<file path="src/rtl/reduce_engine_pkg.sv">
// Shared types and constants for the reduce engine.
//   ADDR_WIDTH / DATA_WIDTH / TAG_WIDTH : default bus widths
//   reduce_state_t                      : engine FSM state encoding
//   port_bits()                         : width of a port index (at least 1)
package reduce_engine_pkg;

    localparam int ADDR_WIDTH = 32;
    localparam int DATA_WIDTH = 32;
    localparam int TAG_WIDTH  = 4;

    typedef enum logic [1:0] {
        RED_IDLE   = 2'd0,
        RED_ACTIVE = 2'd1,
        RED_DONE   = 2'd2
    } reduce_state_t;

    function automatic int port_bits(input int n);
        return (n > 1) ? $clog2(n) : 1;
    endfunction

endpackage

</file>
<file path="src/rtl/reduce_engine_if.sv">
// Bundle of all reduce engine signals.
//   req_*            : request from the command decoder
//   mem_rd_*         : per-port read issue and read response channels
//   reduce_*         : one-cycle completion report
//   busy / dbg_state : engine activity and current FSM state
// Handshakes: a request is taken on a cycle with req_valid && req_ready.
// A read is issued on port i on a cycle with mem_rd_valid[i] && mem_rd_ready[i];
// once raised, mem_rd_valid[i] holds until that cycle. Responses and
// reduce_done are plain valid strobes with no back-pressure.
// Modports: slave = engine side, master = decoder/memory side.
interface reduce_engine_if #(
    parameter int NUM_PORTS  = 4,
    parameter int ADDR_WIDTH = reduce_engine_pkg::ADDR_WIDTH,
    parameter int DATA_WIDTH = reduce_engine_pkg::DATA_WIDTH,
    parameter int TAG_WIDTH  = reduce_engine_pkg::TAG_WIDTH
);
    import reduce_engine_pkg::*;

    localparam int PORT_BITS = port_bits(NUM_PORTS);

    logic                                  req_valid;
    logic [NUM_PORTS-1:0]                  req_mask;
    logic [ADDR_WIDTH-1:0]                 req_addr;
    logic [TAG_WIDTH-1:0]                  req_tag;
    logic [PORT_BITS-1:0]                  req_src_port;
    logic                                  req_ready;

    logic [NUM_PORTS-1:0]                  mem_rd_valid;
    logic [ADDR_WIDTH-1:0]                 mem_rd_addr;
    logic [NUM_PORTS-1:0]                  mem_rd_ready;
    logic [NUM_PORTS-1:0]                  mem_rd_resp_valid;
    logic [NUM_PORTS-1:0][DATA_WIDTH-1:0]  mem_rd_resp_data;

    logic                                  reduce_done;
    logic [DATA_WIDTH-1:0]                 reduce_result;
    logic [TAG_WIDTH-1:0]                  reduce_tag;
    logic [PORT_BITS-1:0]                  reduce_dst_port;
    logic                                  reduce_error;
    logic                                  busy;
    reduce_state_t                         dbg_state;

    modport slave (
        input  req_valid, req_mask, req_addr, req_tag, req_src_port,
        output req_ready,
        output mem_rd_valid, mem_rd_addr,
        input  mem_rd_ready, mem_rd_resp_valid, mem_rd_resp_data,
        output reduce_done, reduce_result, reduce_tag, reduce_dst_port, reduce_error,
        output busy, dbg_state
    );

    modport master (
        output req_valid, req_mask, req_addr, req_tag, req_src_port,
        input  req_ready,
        input  mem_rd_valid, mem_rd_addr,
        output mem_rd_ready, mem_rd_resp_valid, mem_rd_resp_data,
        input  reduce_done, reduce_result, reduce_tag, reduce_dst_port, reduce_error,
        input  busy, dbg_state
    );

endinterface

</file>
<file path="src/rtl/reduce_engine_adder_tree.sv">
// reduce_adder_tree: combinational sum of the words whose mask bit is set.
//   data : NUM_PORTS words
//   mask : selects which words contribute
//   sum  : wrapped (mod 2^DATA_WIDTH) total of the selected words
module reduce_adder_tree #(
    parameter int NUM_PORTS  = 4,
    parameter int DATA_WIDTH = 32
) (
    input  logic [NUM_PORTS-1:0][DATA_WIDTH-1:0] data,
    input  logic [NUM_PORTS-1:0]                 mask,
    output logic [DATA_WIDTH-1:0]                sum
);

    // Written as a chain; synthesis is free to rebalance it into a tree.
    always_comb begin
        sum = '0;
        for (int i = 0; i < NUM_PORTS; i++) begin
            if (mask[i]) begin
                sum = sum + data[i];
            end
        end
    end

endmodule

</file>
<file path="src/rtl/reduce_engine.sv">
// reduce_engine: fans one read out to every member port, sums the returned
// words (wrapping) and reports result, tag and requester with a one-cycle
// reduce_done pulse. A request that has not fully completed within
// TIMEOUT_CYCLES active cycles finishes with reduce_error and the partial sum.
//   clk, rst : clock, asynchronous active-high reset
//   bus      : reduce_engine_if.slave (request, memory read, completion,
//              busy and debug state)
module reduce_engine #(
    parameter int NUM_PORTS      = 4,
    parameter int ADDR_WIDTH     = reduce_engine_pkg::ADDR_WIDTH,
    parameter int DATA_WIDTH     = reduce_engine_pkg::DATA_WIDTH,
    parameter int TAG_WIDTH      = reduce_engine_pkg::TAG_WIDTH,
    parameter int TIMEOUT_CYCLES = 1024
) (
    input  logic            clk,
    input  logic            rst,
    reduce_engine_if.slave  bus
);
    import reduce_engine_pkg::*;

    localparam int PORT_BITS = port_bits(NUM_PORTS);
    localparam int CNT_BITS  = $clog2(TIMEOUT_CYCLES) + 1;
    localparam logic [CNT_BITS-1:0] TMO_LAST = CNT_BITS'(TIMEOUT_CYCLES - 1);

    reduce_state_t          state;
    logic [NUM_PORTS-1:0]   issue_pend;
    logic [NUM_PORTS-1:0]   resp_pend;
    logic [DATA_WIDTH-1:0]  acc;
    logic [CNT_BITS-1:0]    tmo_cnt;
    logic [ADDR_WIDTH-1:0]  addr_q;
    logic [TAG_WIDTH-1:0]   tag_q;
    logic [PORT_BITS-1:0]   src_q;

    logic                   done_q;
    logic [DATA_WIDTH-1:0]  result_q;
    logic [TAG_WIDTH-1:0]   rtag_q;
    logic [PORT_BITS-1:0]   dst_q;
    logic                   err_q;

    // Pending masks are zero outside RED_ACTIVE, so these are too.
    logic [NUM_PORTS-1:0]   issue_take;
    logic [NUM_PORTS-1:0]   resp_take;
    logic [NUM_PORTS-1:0]   issue_left;
    logic [NUM_PORTS-1:0]   resp_left;
    logic [DATA_WIDTH-1:0]  resp_sum;
    logic [DATA_WIDTH-1:0]  acc_next;
    logic                   all_clear;
    logic                   timeout_hit;

    assign issue_take  = issue_pend & bus.mem_rd_ready;
    assign resp_take   = resp_pend & bus.mem_rd_resp_valid;
    assign issue_left  = issue_pend & ~issue_take;
    assign resp_left   = resp_pend & ~resp_take;
    assign acc_next    = acc + resp_sum;
    assign all_clear   = (issue_left == '0) && (resp_left == '0);
    assign timeout_hit = (tmo_cnt == TMO_LAST);

    reduce_adder_tree #(
        .NUM_PORTS  (NUM_PORTS),
        .DATA_WIDTH (DATA_WIDTH)
    ) u_adder (
        .data (bus.mem_rd_resp_data),
        .mask (resp_take),
        .sum  (resp_sum)
    );

    always_ff @(posedge clk or posedge rst) begin
        if (rst) begin
            state      <= RED_IDLE;
            issue_pend <= '0;
            resp_pend  <= '0;
            acc        <= '0;
            tmo_cnt    <= '0;
            addr_q     <= '0;
            tag_q      <= '0;
            src_q      <= '0;
            done_q     <= 1'b0;
            result_q   <= '0;
            rtag_q     <= '0;
            dst_q      <= '0;
            err_q      <= 1'b0;
        end else begin
            case (state)
                RED_IDLE: begin
                    if (bus.req_valid) begin
                        addr_q     <= bus.req_addr;
                        tag_q      <= bus.req_tag;
                        src_q      <= bus.req_src_port;
                        issue_pend <= bus.req_mask;
                        resp_pend  <= bus.req_mask;
                        acc        <= '0;
                        tmo_cnt    <= '0;
                        state      <= RED_ACTIVE;
                    end
                end
                RED_ACTIVE: begin
                    acc        <= acc_next;
                    tmo_cnt    <= tmo_cnt + 1'b1;
                    issue_pend <= issue_left;
                    resp_pend  <= resp_left;
                    // Normal completion wins over a timeout landing on the same cycle.
                    if (all_clear || timeout_hit) begin
                        issue_pend <= '0;
                        resp_pend  <= '0;
                        done_q     <= 1'b1;
                        result_q   <= acc_next;
                        rtag_q     <= tag_q;
                        dst_q      <= src_q;
                        err_q      <= !all_clear;
                        state      <= RED_DONE;
                    end
                end
                RED_DONE: begin
                    done_q <= 1'b0;
                    state  <= RED_IDLE;
                end
                default: begin
                    state <= RED_IDLE;
                end
            endcase
        end
    end

    // Ready is masked during reset so every output reads 0 while rst is high.
    assign bus.req_ready       = (state == RED_IDLE) && !rst;
    assign bus.mem_rd_valid    = issue_pend;
    assign bus.mem_rd_addr     = addr_q;
    assign bus.reduce_done     = done_q;
    assign bus.reduce_result   = result_q;
    assign bus.reduce_tag      = rtag_q;
    assign bus.reduce_dst_port = dst_q;
    assign bus.reduce_error    = err_q;
    assign bus.busy            = (state != RED_IDLE);
    assign bus.dbg_state       = state;

endmodule

</file>
<file path="src/flat_wrapper.sv">
// flat-port wrapper written by rule: the top's interface ports become plain ports
module reduce_engine_flat import reduce_engine_pkg::*;
#(
    parameter int NUM_PORTS      = 4,
    parameter int ADDR_WIDTH     = reduce_engine_pkg::ADDR_WIDTH,
    parameter int DATA_WIDTH     = reduce_engine_pkg::DATA_WIDTH,
    parameter int TAG_WIDTH      = reduce_engine_pkg::TAG_WIDTH,
    parameter int TIMEOUT_CYCLES = 1024
)
  (clk, rst, bus_req_valid, bus_req_mask, bus_req_addr, bus_req_tag, bus_req_src_port, bus_req_ready, bus_mem_rd_valid, bus_mem_rd_addr, bus_mem_rd_ready, bus_mem_rd_resp_valid, bus_mem_rd_resp_data, bus_reduce_done, bus_reduce_result, bus_reduce_tag, bus_reduce_dst_port, bus_reduce_error, bus_busy, bus_dbg_state);
  reduce_engine_if #(.NUM_PORTS(NUM_PORTS), .ADDR_WIDTH(ADDR_WIDTH), .DATA_WIDTH(DATA_WIDTH), .TAG_WIDTH(TAG_WIDTH)) bus_i ();
  input  logic clk;
  input  logic rst;
  input wire logic [$bits(bus_i.req_valid)-1:0] bus_req_valid;
  input wire logic [$bits(bus_i.req_mask)-1:0] bus_req_mask;
  input wire logic [$bits(bus_i.req_addr)-1:0] bus_req_addr;
  input wire logic [$bits(bus_i.req_tag)-1:0] bus_req_tag;
  input wire logic [$bits(bus_i.req_src_port)-1:0] bus_req_src_port;
  output wire logic [$bits(bus_i.req_ready)-1:0] bus_req_ready;
  output wire logic [$bits(bus_i.mem_rd_valid)-1:0] bus_mem_rd_valid;
  output wire logic [$bits(bus_i.mem_rd_addr)-1:0] bus_mem_rd_addr;
  input wire logic [$bits(bus_i.mem_rd_ready)-1:0] bus_mem_rd_ready;
  input wire logic [$bits(bus_i.mem_rd_resp_valid)-1:0] bus_mem_rd_resp_valid;
  input wire logic [$bits(bus_i.mem_rd_resp_data)-1:0] bus_mem_rd_resp_data;
  output wire logic [$bits(bus_i.reduce_done)-1:0] bus_reduce_done;
  output wire logic [$bits(bus_i.reduce_result)-1:0] bus_reduce_result;
  output wire logic [$bits(bus_i.reduce_tag)-1:0] bus_reduce_tag;
  output wire logic [$bits(bus_i.reduce_dst_port)-1:0] bus_reduce_dst_port;
  output wire logic [$bits(bus_i.reduce_error)-1:0] bus_reduce_error;
  output wire logic [$bits(bus_i.busy)-1:0] bus_busy;
  output wire logic [$bits(bus_i.dbg_state)-1:0] bus_dbg_state;
  assign bus_i.req_valid = bus_req_valid;
  assign bus_i.req_mask = bus_req_mask;
  assign bus_i.req_addr = bus_req_addr;
  assign bus_i.req_tag = bus_req_tag;
  assign bus_i.req_src_port = bus_req_src_port;
  assign bus_req_ready = bus_i.req_ready;
  assign bus_mem_rd_valid = bus_i.mem_rd_valid;
  assign bus_mem_rd_addr = bus_i.mem_rd_addr;
  assign bus_i.mem_rd_ready = bus_mem_rd_ready;
  assign bus_i.mem_rd_resp_valid = bus_mem_rd_resp_valid;
  assign bus_i.mem_rd_resp_data = bus_mem_rd_resp_data;
  assign bus_reduce_done = bus_i.reduce_done;
  assign bus_reduce_result = bus_i.reduce_result;
  assign bus_reduce_tag = bus_i.reduce_tag;
  assign bus_reduce_dst_port = bus_i.reduce_dst_port;
  assign bus_reduce_error = bus_i.reduce_error;
  assign bus_busy = bus_i.busy;
  assign bus_dbg_state = bus_i.dbg_state;
  reduce_engine #(.NUM_PORTS(NUM_PORTS), .ADDR_WIDTH(ADDR_WIDTH), .DATA_WIDTH(DATA_WIDTH), .TAG_WIDTH(TAG_WIDTH), .TIMEOUT_CYCLES(TIMEOUT_CYCLES)) u_core (.clk(clk), .rst(rst), .bus(bus_i));
endmodule
</file>
<file path="config.mk">
export PLATFORM = asap7
export DESIGN_NAME = reduce_engine_flat
export DESIGN_NICKNAME = d
export VERILOG_FILES = /design/src/rtl/reduce_engine_pkg.sv /design/src/rtl/reduce_engine_if.sv /design/src/rtl/reduce_engine_adder_tree.sv /design/src/rtl/reduce_engine.sv /design/src/flat_wrapper.sv
export SDC_FILE = /design/constraint.sdc
export NUM_CORES = 1
export LEC_CHECK = 0
export BUFFER_PORTS_ARGS = -buffer_cell BUFx2_ASAP7_75t_R
export CORE_ASPECT_RATIO = 2
export CORE_MARGIN = 2.5
export CORE_UTILIZATION = 60
export CORNER = TC
export DETAILED_ROUTE_END_ITERATION = 6
export GPL_TIMING_DRIVEN = 0
export PLACE_DENSITY_LB_ADDON = 0.25
export REMOVE_ABC_BUFFERS = 1
export SETUP_SLACK_MARGIN = 2.0
export SYNTH_ARGS = -nofsm -noshare
export SYNTH_HDL_FRONTEND = slang
export SYNTH_HIERARCHICAL = 1
export SYNTH_MINIMUM_KEEP_SIZE = 0
export SYNTH_SLANG_ARGS = --single-unit
</file>
<file path="constraint.sdc">
# times in ps, capacitances in fF
create_clock -name clk -period 1730 [get_ports clk]
set_input_delay 346 -clock clk [delete_from_list [all_inputs] [get_ports clk]]
set_output_delay 346 -clock clk [all_outputs]
set_load 5 [all_outputs]
</file>
Word level (Yosys, flattened, before mapping)
Index checks and enable logic that the tools add are counted.
Operators by class
  mux-type cells: 18
  bitwise operators: 6
  order comparisons: 0
  divide/modulo/power cells: 0
  equality and inequality tests: 5
  $mul: 0
  $add $sub $neg: 5
  shift operators: 0
  reduce and logical (&&, ||, !) cells: 16
Operators by type and width (count)
  32-bit two-way mux: 5
  32-bit adder: 4
  32-bit case mux with 2 select lines: 1
  11-bit case mux with 2 select lines: 1
  4-bit bitwise AND: 4
  4-bit case mux with 2 select lines: 2
  4-bit two-way mux: 3
  11-bit by 1-bit adder with 11-bit output (second input constant): 1
  11-bit by 10-bit == test with 1-bit output (second input constant): 1
  11-bit two-way mux: 1
  2-bit AND reduction: 5
  4-bit logical NOT: 2
  4-bit inverter: 2
  2-bit nonzero test: 3
  2-bit two-way mux: 2
  2-bit case mux with 2 select lines: 1
  2-bit by 1-bit == test with 1-bit output (second input constant): 1
  2-bit == test (second input constant): 1
  1-bit logical AND: 2
  1-bit logical NOT: 2
  2-bit logical NOT: 1
  2-bit by 1-bit inequality test with 1-bit output (second input constant): 1
  2-bit inequality test (second input constant): 1
  1-bit case mux with 2 select lines: 1
  other kinds (2): 2
Storage, ports and cells
  bits in latches: 0
  bits in writable memories: 0
  flip-flop bits (word level): 131
  output and inout bits: 80
  memories: 0
  ROM bits: 0
  input bits: 181

Depth between registers and ports, before layout
Gate-level depths: netlist of the first run.
  depth after elaboration: 10
  gate-level depth with buffers: 47
  mapped depth without buffers: 39

Modules after synthesis
Netlist of the first run, hierarchy kept.
Modules (own cells, without submodules)
  reduce_adder_tree: cells each 1856, instances 1, area an instance 202.268 µm²
  reduce_engine: cells each 848, instances 1, area an instance 118.783 µm²

Worst setup path before layout of the first run
No wires, ideal clock.
  path type: input-to-reg
  from: in bus_mem_rd_resp_valid[0]
  to: reg u_core.acc[30]
  stages: 44
  path buffers: 8
  slack: 82.4 ps
  required time: 1701.9 ps
  data arrival time: 1619.5 ps
  library setup time: 28.1 ps
  path through: AND2x2 BUFx6f BUFx6f BUFx4f BUFx2 BUFx2 BUFx2 BUFx2 BUFx2 AND3x1 INVx1 FAx1 XOR2x2 AND2x2 XNOR2x2 INVx1 FAx1 AO21x1 [8 not listed] MAJx2 MAJx2 MAJx2 AO21x1 AO21x1 AO22x1 XNOR2x2 AND2x2 XNOR2x2 XNOR2x2 AND2x2 AO32x1 OR4x1 NAND3x1 OAI21x1 XOR2x2 OA21x2 OAI21x1
On the way
  word-level cells in the longest chain between the ends: 10
RTL lines
  start: declaration: line flat_wrapper.sv:23  | input wire logic [$bits(bus_i.mem_rd_resp_valid)-1:0] bus_mem_rd_resp_valid;
  4-bit bitwise AND *: line reduce_engine.sv:51  | assign resp_take = resp_pend & bus.mem_rd_resp_valid;
  32-bit two-way mux *: line reduce_engine_adder_tree.sv:18  | if (mask[i]) begin
  32-bit adder: line reduce_engine_adder_tree.sv:19  | sum = sum + data[i];
  32-bit two-way mux *: line reduce_engine_adder_tree.sv:18
  32-bit adder: line reduce_engine_adder_tree.sv:19
  32-bit two-way mux *: line reduce_engine_adder_tree.sv:18
  32-bit adder: line reduce_engine_adder_tree.sv:19
  32-bit two-way mux *: line reduce_engine_adder_tree.sv:18
  net u_core.resp_sum[21]: line reduce_engine.sv:45  | logic [DATA_WIDTH-1:0] resp_sum;
  32-bit adder *: line reduce_engine.sv:54  | assign acc_next = acc + resp_sum;
  32-bit case mux with 2 select lines *: line reduce_engine.sv:83  | case (state)
  end signal: assignment: line reduce_engine.sv:97  | acc <= acc_next;
  end: declaration: line reduce_engine.sv:28  | logic [DATA_WIDTH-1:0] acc;
The timed path passes the listed nets; every way through them passes the cells marked *.
A chain may end at the register's enable or synchronous reset.

Worst setup path after layout of the first run
  from: in bus_mem_rd_resp_valid[0]
  to: reg u_core.acc[30]
On the way
  word-level cells in the longest chain between the ends: 10
RTL lines
  4-bit bitwise AND *: line reduce_engine.sv:51
  net u_core.resp_take[0]: line reduce_engine.sv:42  | logic [NUM_PORTS-1:0] resp_take;
  32-bit two-way mux *: line reduce_engine_adder_tree.sv:18
  32-bit adder: line reduce_engine_adder_tree.sv:19
  32-bit two-way mux *: line reduce_engine_adder_tree.sv:18
  32-bit adder: line reduce_engine_adder_tree.sv:19
  32-bit two-way mux *: line reduce_engine_adder_tree.sv:18
  32-bit adder: line reduce_engine_adder_tree.sv:19
  32-bit two-way mux *: line reduce_engine_adder_tree.sv:18
  net u_core.resp_sum[21]: line reduce_engine.sv:45
  32-bit adder *: line reduce_engine.sv:54
  32-bit case mux with 2 select lines *: line reduce_engine.sv:83
Marks and branches as above.

==> reports/metrics.csv, run 1 <==
metric;value;unit
status;completed;
share of the synthesized area in the top cell type;15.47;%
CTS resizes;0;
Routability Congestion;0.6090;
H-Tree Depth;4;
Data required, critical path;1788;ps
commonest non-fill, non-tap cells in the layout;BUFx2, INVx1, AND2x2;
Max Cap Violations;0;
Initial Util;60.76;%
Routed WL per cell;2.468;µm
Critical Path Sink Type;flop;
drt pass-1 iters;4;
FFs w/ async S/R, synth;100.0;%
Final Cell Area;352.2;µm²
# diodes;0;
post-route ant nets;0;
sequential share of the synthesized area;15.47;%
mean post-synth cell area;0.1187;µm²
most common cell after layout, fill and taps aside;BUFx2;
area grow syn2layout;9.696;%
Leakage;297.5;nW
All-Layer GR Usage;11.33;%
first-pass GRT wire length;12.30;mm
Max Clk Rate;0.6076;GHz
root buffer selected by CTS;BUFx8;
io pins;261;
Post-synth top flop;DFFASRHQNx1;
Final min period;1646;ps
Chip Height;37.71;µm
top cell type by total area after synthesis;DFFASRHQNx1;
Worst-Skew Late Latency;85;ps
largest net degree at the start of global routing;61;
final wirelength;7.985;mm
Clock Sinks;131;
CP max stage cell;AOI211x1;
maximum VDD drop;2.917;mV
fin cells;3236;
Worst setup SP type;input port;
TritonCTS clock tree;done;
DRT M2 WL;2.563;mm
# setup viols final;0;
Slew Limit Fails;0;
synth warn;34;
Seq cells post-synth;131;
Setup CP Type;in -> reg;
fraction of the mapped netlist area in adder cells;3.842;%
Worst EP arrival;1704;ps
IO buf count;260;
slowest stage delay, CP;88;ps
Hold Crit Class;reg -> reg;
die area;805.4;µm²
worst relative slew slack;2.716;%
DR DRC count;0;
Final Hold Fails;0;
Post-CTS Setup Repair Bufs;0;
number of global-route vias before repair;24960;
dpl ws;40.92;ps
Final Total Pwr;1.107;mW
FP Rows;120;
Most common cell on crit path;BUFx16f;
M3 WL;4.383;mm
Vias;26580;
largest cells by area after synthesis;DFFASRHQNx1, XNOR2x2, AND2x2, AO21x1, NAND2x1;
simple-gate area share of the yosys netlist;32.57;%
RSZ-0062 raised after global routing;no;
XOR/XNOR share of the synthesized area;10.91;%
Net count, final;3180;
largest family of logic cells by synthesized area;simple AND/OR/NAND/NOR gates;
Power Density;3144;nW/µm²
PnR worst setup slack;84.27;ps
via density per instance;8.214;
CORE AREA;528.4;µm²
DR iter-0 viols;640;
dpl cells;3203;
M4 wire len;642;µm
Die X;21.36;µm
Num CTS Buffers;25;
post-synthesis compound-gate area fraction;30.05;%
clk slew on worst S/H paths;13;ps
period utilization;95.13;%
HPWL Detailed;6.700;mm
Bufs on Longest Clock Path;3;
Worst Skew;5.323;ps
Post-Syn Area;321.1;µm²
DP Area;345.4;µm²
share of post-route cells with drive strength above 1;41.19;%
setup TNS;0;ps
GR Overflow Total;0;
Post-Syn Instances;2704;
worst slew pin tran;311.3;ps
CP max FO;38;
hold_buf cts;0;
Yosys cell types;50;
cell usage after synthesis, types with 35 or more instances:
master,n
DFFASRHQNx1,131
AND4x1,67
OA21x2,151
NAND2x1,180
OR3x1,100
XNOR2x2,168
AO21x1,189
OA211x2,75
AND2x2,215
BUFx2,112
INVx1,244
NOR2x1,77
MAJx2,80
AND5x1,35
AO221x1,46
OR2x2,104
OAI21x1,88
NAND3x1,43
OR4x1,75
XOR2x2,46
AND3x1,130
AOI21x1,47
worst paths after layout:
check	from	to	slack (ps)	depth (start not counted)
min reg2reg	u_core/acc[1]$_DFFE_PP0P_	u_core/acc[1]$_DFFE_PP0P_	59	1
max	bus_mem_rd_resp_valid[0]	u_core/acc[30]$_DFFE_PP0P_	84	36
min	u_core/acc[1]$_DFFE_PP0P_	u_core/acc[1]$_DFFE_PP0P_	59	1
max reg2reg	u_core/resp_pend[0]$_DFFE_PP0P_	u_core/acc[30]$_DFFE_PP0P_	281	36
min in group asynchronous	rst	u_core/bus.mem_rd_addr[10]$_DFFE_PP0P_	277	2
max in group asynchronous	rst	u_core/acc[1]$_DFFE_PP0P_	1294	4
routing by layer:
layer  share of wire, %  GRT usage (%)  vias up
M2                   32          21.10    14660
M6                    0              0        0
M7                    0              0        -
M1                    -              -    10200
M5                  4.9          3.910        2
M3                   55          26.58     1477
M4                  8.0          2.645      242
area by class of cell:
cell class,instances,area (µm²)
multi-input combinational,2178,248.4
fill,2858,176.2
sequential,131,49.66
timing repair buffer,277,23.71
inverter,246,10.88
tap,240,6.998
clock buffer,33,6.765
tie,131,5.730
stage by stage:
stage,utilization (%),hold WS (ps)
after floorplan,-,55.83
after global placement,64.46,57.71
after detailed placement,65.37,58.67
after CTS,66.65,59.44
after global routing,66.65,60.18
final,66.65,59.22
worst max-delay path: cells and delay by family:
kind / cells / cell delay [ps]
fa+ha+maj: 3 / 87
xor+xnor: 4 / 136
compound gates: 11 / 410
buf+inv: 7 / 226
simple gates: 11 / 424
state kept, by name, indices dropped and copies added, names as in the netlist:
| signal | count |
|---|---|
| u_core/bus.mem_rd_addr | 32 |
| u_core/tag_q | 4 |
| u_core/src_q | 2 |
| u_core/bus.reduce_error | 1 |
| u_core/acc | 32 |
| u_core/bus.mem_rd_valid | 4 |
| u_core/bus.dbg_state | 2 |
| u_core/bus.reduce_result | 32 |
| u_core/bus.reduce_dst_port | 2 |
| u_core/resp_pend | 4 |
| u_core/tmo_cnt | 11 |
| u_core/bus.reduce_done | 1 |
| u_core/bus.reduce_tag | 4 |
power by group:
part / leakage [nW] / switching, mW / internal [mW] / total, mW
logic: 266 / 0.445 / 0.390 / 0.835
registers: 21.9 / 0.0218 / 0.136 / 0.158
clock network: 9.79 / 0.0367 / 0.0778 / 0.115
total: 297 / 0.503 / 0.604 / 1.11
cell families (layout without fill, tap and decap cells):
| group | count (synthesis) | count (layout) |
|---|---|---|
| simple gates | 1087 | 1087 |
| compound gates | 784 | 784 |
| buf+inv | 394 | 556 |
| xor+xnor | 218 | 218 |
| flops | 131 | 131 |
| fa+ha+maj | 89 | 89 |
| other cells | 1 | 131 |
Note: power is estimated with default switching activity, not from simulation.
==> inputs of run 2 (changes only) <==
--- a/config.mk
+++ b/config.mk
@@ -10,6 +10,8 @@
 export CORE_MARGIN = 2.5
 export CORE_UTILIZATION = 60
 export CORNER = TC
+export CTS_BUF_LIST = BUFx8_ASAP7_75t_R
+export CTS_CLUSTER_DIAMETER = 10
 export DETAILED_ROUTE_END_ITERATION = 6
 export GPL_TIMING_DRIVEN = 0
 export PLACE_DENSITY_LB_ADDON = 0.25
==> run 2 against run 1 <==
Effect of this change: utilization fell by 0.26 points; clock skew shrank 1.6 ps; clock-buffer cell count fell by 3; sequential power about the same; cell area is 0.39% lower; power is 2.1% lower; die area unchanged; critical path type unchanged.
==> reports/metrics.csv, run 2 (synthesized netlist as in run 1, its figures left out) <==
metric;value;unit
Max Clk Rate;0.6049;GHz
Worst-Skew Late Latency;77;ps
hold_buf cts;0;
root buffer selected by CTS;BUFx8;
H-Tree Depth;4;
via density per instance;8.178;
Hold Crit Depth;1;
first-pass GRT wire length;12.31;mm
Data required, critical path;1785;ps
Final Cell Area;350.8;µm²
Worst Skew;3.754;ps
status;completed;
io pins;261;
Switching Share;46.06;%
drt pass-1 iters;4;
Clk pwr share;8.5;%
clk slew on worst S/H paths;13;ps
DP Area;345.4;µm²
CORE AREA;528.4;µm²
M3 usage;26.58;%
die area;805.4;µm²
Hold Startpoint;u_core/acc[1]$_DFFE_PP0P_;
Power Density;3092;nW/µm²
final wirelength;7.964;mm
Vias;26460;
Post-CTS Setup Repair Bufs;0;
Reg2Reg Depth;36;
Clock Sinks;131;
largest net degree at the start of global routing;61;
Most common cell on crit path;BUFx16f;
Slew Limit Fails;0;
Final Hold Fails;0;
area grow syn2layout;9.269;%
R2R Setup Slk;279;ps
IO buf count;260;
DR iter-0 viols;562;
FP Rows;120;
Top Usage Layer GRT;M3;
DR DRC count;0;
Routability Congestion;0.6090;
All-Layer GR Usage;11.33;%
Setup CP Type;in -> reg;
Gate power share;76.9;%
Chip Height;37.71;µm
dpl cells;3203;
CP max stage cell;AOI211x1;
GR Overflow Total;0;
M4 Usage GRT;2.645;%
number of global-route vias before repair;24960;
share of post-route cells with drive strength above 1;41.12;%
post-route ant nets;0;
TritonCTS clock tree;done;
Int Power;0.5848;mW
most common cell after layout, fill and taps aside;BUFx2;
Worst Hold Slack;59.22;ps
net load switching power;0.4996;mW
Net count, final;3180;
Sequential Power Share;14.6;%
Bufs on Longest Clock Path;3;
Reg2Reg Capture Point;u_core/acc[30]$_DFFE_PP0P_;
Worst EP arrival;1708;ps
Initial Util;60.76;%
fin cells;3236;
dpl ws;40.92;ps
fillers;2884;
PnR worst setup slack;76.76;ps
maximum VDD drop;2.488;mV
# diodes;0;
worst relative slew slack;1.732;%
Num CTS Buffers;25;
Leakage;295.0;nW
WHS Endpoint;u_core/acc[1]$_DFFE_PP0P_;
setup TNS;0;ps
# setup viols final;0;
RR Startpoint;u_core/resp_pend[0]$_DFFE_PP0P_;
Routed WL per cell;2.461;µm
Die X;21.36;µm
HPWL Detailed;6.700;mm
worst slew pin tran;314.5;ps
CTS resizes;0;
final core occ;66.39;%
slowest stage delay, CP;87;ps
Hold Crit Class;reg -> reg;
Critical Path Sink Type;flop;
RSZ-0062 raised after global routing;no;
Final min period;1653;ps
GR Layer Usage M2;21.12;%
Max Cap Violations;0;
period utilization;95.56;%
commonest non-fill, non-tap cells in the layout;BUFx2, INVx1, AND2x2;
Worst setup SP type;input port;
CP max FO;38;
Final Total Pwr;1.085;mW
## run 2: worst max-delay path by stage
| stage | from | cells after the start | endpoint | slack (ps) |
|---|---|---|---|---|
| finish | bus_mem_rd_resp_valid[0] | 36 | u_core/acc[30]$_DFFE_PP0P_ | 77 |
| global placement | bus_mem_rd_resp_valid[0] | 31 | u_core/acc[30]$_DFFE_PP0P_ | -278 |
| CTS | bus_mem_rd_resp_valid[0] | 36 | u_core/acc[30]$_DFFE_PP0P_ | 123 |
| floorplan | bus_mem_rd_resp_valid[0] | 33 | u_core/acc[30]$_DFFE_PP0P_ | 34 |
| detailed placement | bus_mem_rd_resp_valid[0] | 36 | u_core/acc[30]$_DFFE_PP0P_ | 41 |
| global route | bus_mem_rd_resp_valid[0] | 36 | u_core/acc[30]$_DFFE_PP0P_ | 62 |
## run 2: layer usage
layer | vias up | wire length, µm
M6 | 0 | 0
M2 | 14550 | 2560
M5 | 2 | 398
M1 | 10200 | -
M7 | - | 0
M3 | 1464 | 4366
M4 | 246 | 639
## run 2: power groups by stage
stage	combinational (mW)	clock, mW	sequential, mW
after global placement	0.810	0	0.159
final	0.834	0.0923	0.158
after floorplan	0.700	0	0.157
after global routing	0.867	0.0964	0.160
after CTS	0.832	0.0932	0.158
after detailed placement	0.830	0	0.160
## run 2: layout make-up
cell class              count  area, µm²  share of cell area (%)
clock buffers              30      5.249                   1.496
flip-flops and latches    131      49.66                   14.16
well taps                 240      6.998                   1.995
multi-input cells        2178      248.4                   70.82
clock inverters             3     0.1458                 0.04156
inverters                 246      10.88                   3.100
tie cells                 131      5.730                   1.633
repair buffers            277      23.71                   6.758
## run 2: critical path, delay by kind of cell
kind            cells  cell delay (ps)
simple gates       11              426
compound gates     11              411
buf+inv             7              225
xor+xnor            4              136
fa+ha+maj           3               87
==> inputs of run 3 (changes only) <==
--- a/config.mk
+++ b/config.mk
@@ -6,9 +6,9 @@
 export NUM_CORES = 1
 export LEC_CHECK = 0
 export BUFFER_PORTS_ARGS = -buffer_cell BUFx2_ASAP7_75t_R
-export CORE_ASPECT_RATIO = 2
-export CORE_MARGIN = 2.5
-export CORE_UTILIZATION = 60
+export CORE_ASPECT_RATIO = 0.75
+export CORE_MARGIN = 1.2
+export CORE_UTILIZATION = 56
 export CORNER = TC
 export CTS_BUF_LIST = BUFx8_ASAP7_75t_R
 export CTS_CLUSTER_DIAMETER = 10
==> constraint.sdc (replaced) <==
# times in ps, capacitances in fF
create_clock -name clk -period 1385 [get_ports clk]
set_input_delay 277 -clock clk [delete_from_list [all_inputs] [get_ports clk]]
set_output_delay 277 -clock clk [all_outputs]
set_load 5 [all_outputs]
==> run 3 against run 2 <==
Effect of this change: final cell count up 0.65%; utilization down 3.5 points; sequential share of layout area is 0.21 points lower; hold slack lost 2.4 ps; non-clock buffer count up 68; clock skew rose by 0.82 ps; register-to-register slack got worse by 120 ps; routed wire length decreased by 0.75%; via count is 3.5% higher; global-route usage is 1.7 points higher; critical path depth down 1; combinational power is 29% higher; critical path type unchanged; largest power group unchanged.
==> reports/metrics.csv, run 3 (synthesized netlist as in run 1, its figures left out) <==
metric;value;unit
Final Hold Fails;0;
status;completed;
drt pass-1 iters;4;
number of global-route vias before repair;24150;
TritonCTS clock tree;done;
CORE AREA;566.2;µm²
Die X;30.05;µm
Worst EP arrival;1415;ps
DR iter-0 viols;719;
Num CTS Buffers;17;
die area;695.1;µm²
# diodes;0;
Routed WL per cell;2.427;µm
most common cell after layout, fill and taps aside;BUFx2;
CP Launch Point;bus_mem_rd_resp_valid[0];
Max Clk Rate;0.7278;GHz
final wirelength;7.904;mm
All-Layer GR Usage;13.06;%
maximum VDD drop;1.291;mV
IO buf count;260;
via density per instance;8.410;
WP depth;35;
Setup CP Type;in -> reg;
commonest non-fill, non-tap cells in the layout;BUFx2, INVx1, AND2x2;
Max Cap Violations;0;
area grow syn2layout;10.93;%
Worst-Skew Late Latency;64;ps
io pins;261;
Initial Util;56.70;%
Critical Path Sink Type;flop;
Net count, final;3243;
Data required, critical path;1426;ps
CP max stage cell;AND4x2;
Leakage;308.3;nW
FP Rows;76;
Clock Sinks;131;
clk slew on worst S/H paths;16;ps
setup TNS;0;ps
R2R Setup Slk;158;ps
first-pass GRT wire length;12.10;mm
worst slew pin tran;272.8;ps
fillers;3005;
Slew Limit Fails;0;
Reg2Reg Capture Point;u_core/acc[30]$_DFFE_PP0P_;
H-Tree Depth;4;
RR Startpoint;u_core/resp_pend[0]$_DFFE_PP0P_;
share of post-route cells with drive strength above 1;42.99;%
Final min period;1374;ps
post-route ant nets;0;
Hold Crit Class;reg -> reg;
period utilization;99.20;%
Bufs on Longest Clock Path;2;
Vias;27390;
RSZ-0062 raised after global routing;yes;
worst path bufs/invs;5;
Worst setup SP type;input port;
HPWL Detailed;6.337;mm
Routability Congestion;0.6120;
M3 WL;3.907;mm
DR DRC count;0;
root buffer selected by CTS;BUFx8;
DRT M2 WL;2.820;mm
# setup viols final;0;
worst relative slew slack;14.74;%
GR Overflow Total;0;
largest net degree at the start of global routing;57;
worst setup path endpoint;u_core/acc[30]$_DFFE_PP0P_;
Reg2Reg Depth;35;
CP top delay family;simple AND/OR/NAND/NOR gates;
Final Total Pwr;1.366;mW
slowest stage delay, CP;48;ps
Chip Height;23.14;µm
M4 wire len;881;µm
Power Density;3836;nW/µm²
Worst Skew;4.575;ps
CP max FO;34;
==> run 3: cell count changes in the layout (fill, tap and decap cells not counted), moves of 5 or more <==
cell    before  now
AND2x2     215  210
BUFx3        0   60
BUFx8       30   18
INVx2        3   11
==> run 3: worst min path at each step <==
stage,from,end,depth (start not counted)
finish,u_core/acc[1]$_DFFE_PP0P_,u_core/acc[1]$_DFFE_PP0P_,1
global route,u_core/acc[1]$_DFFE_PP0P_,u_core/acc[1]$_DFFE_PP0P_,1
CTS,u_core/acc[1]$_DFFE_PP0P_,u_core/acc[1]$_DFFE_PP0P_,1
detailed placement,u_core/acc[1]$_DFFE_PP0P_,u_core/acc[1]$_DFFE_PP0P_,1
global placement,u_core/acc[1]$_DFFE_PP0P_,u_core/acc[1]$_DFFE_PP0P_,1
floorplan,u_core/acc[1]$_DFFE_PP0P_,u_core/acc[1]$_DFFE_PP0P_,1
==> run 3: layout make-up <==
class / instances / area [µm²] / share of cell area [%]
multi-input combinational: 2181 / 249.8 / 70.15
sequential: 131 / 49.66 / 13.94
timing repair buffer: 345 / 30.53 / 8.572
inverter: 246 / 10.91 / 3.062
tie: 131 / 5.730 / 1.609
tap: 191 / 5.570 / 1.564
clock buffer: 17 / 2.974 / 0.8351
clock inverter: 15 / 0.9331 / 0.2620
==> run 3: repair_timing <==
item / 4_1_cts / 5_1_grt
resized for setup: 13 / 13
cloned: 3 / 1
pin swaps: 11 / 45
setup endpoints to repair: 24 / 14
hold buffers: 0 / 0
endpoints found under the hold margin: 0 / 0
setup buffers: 12 / 53
==> run 3: metal layers <==
layer  track usage, %  up-vias  share of wire, %
M1                  -    10340                 -
M2              30.57    14940                36
M3              26.57     1840                49
M4              3.233      264                11
M5              3.077        4               3.7
M6                  0        0             0.025
M7                  0        -                 0
==> run 3: stage by stage <==
step	hold slack (ps)	cells	util (%)	cell area, µm²	setup WS [ps]
after floorplan	55.83	2686	-	314.6	-241.9
after detailed placement	57.44	3154	60.76	344.0	-194.7
final	56.86	3257	62.90	356.1	11.02
after global placement	57.26	3137	59.90	339.2	-506.1
after global routing	60.35	3257	62.90	356.1	-3.069
after CTS	57.30	3201	61.80	349.9	2.661
==> run 3: report_power, final <==
group / total (mW) / internal (mW) / switching, mW / leakage, nW
logic: 1.08 / 0.513 / 0.566 / 281
clock network: 0.0889 / 0.0445 / 0.0444 / 4.93
registers: 0.197 / 0.170 / 0.0275 / 21.9
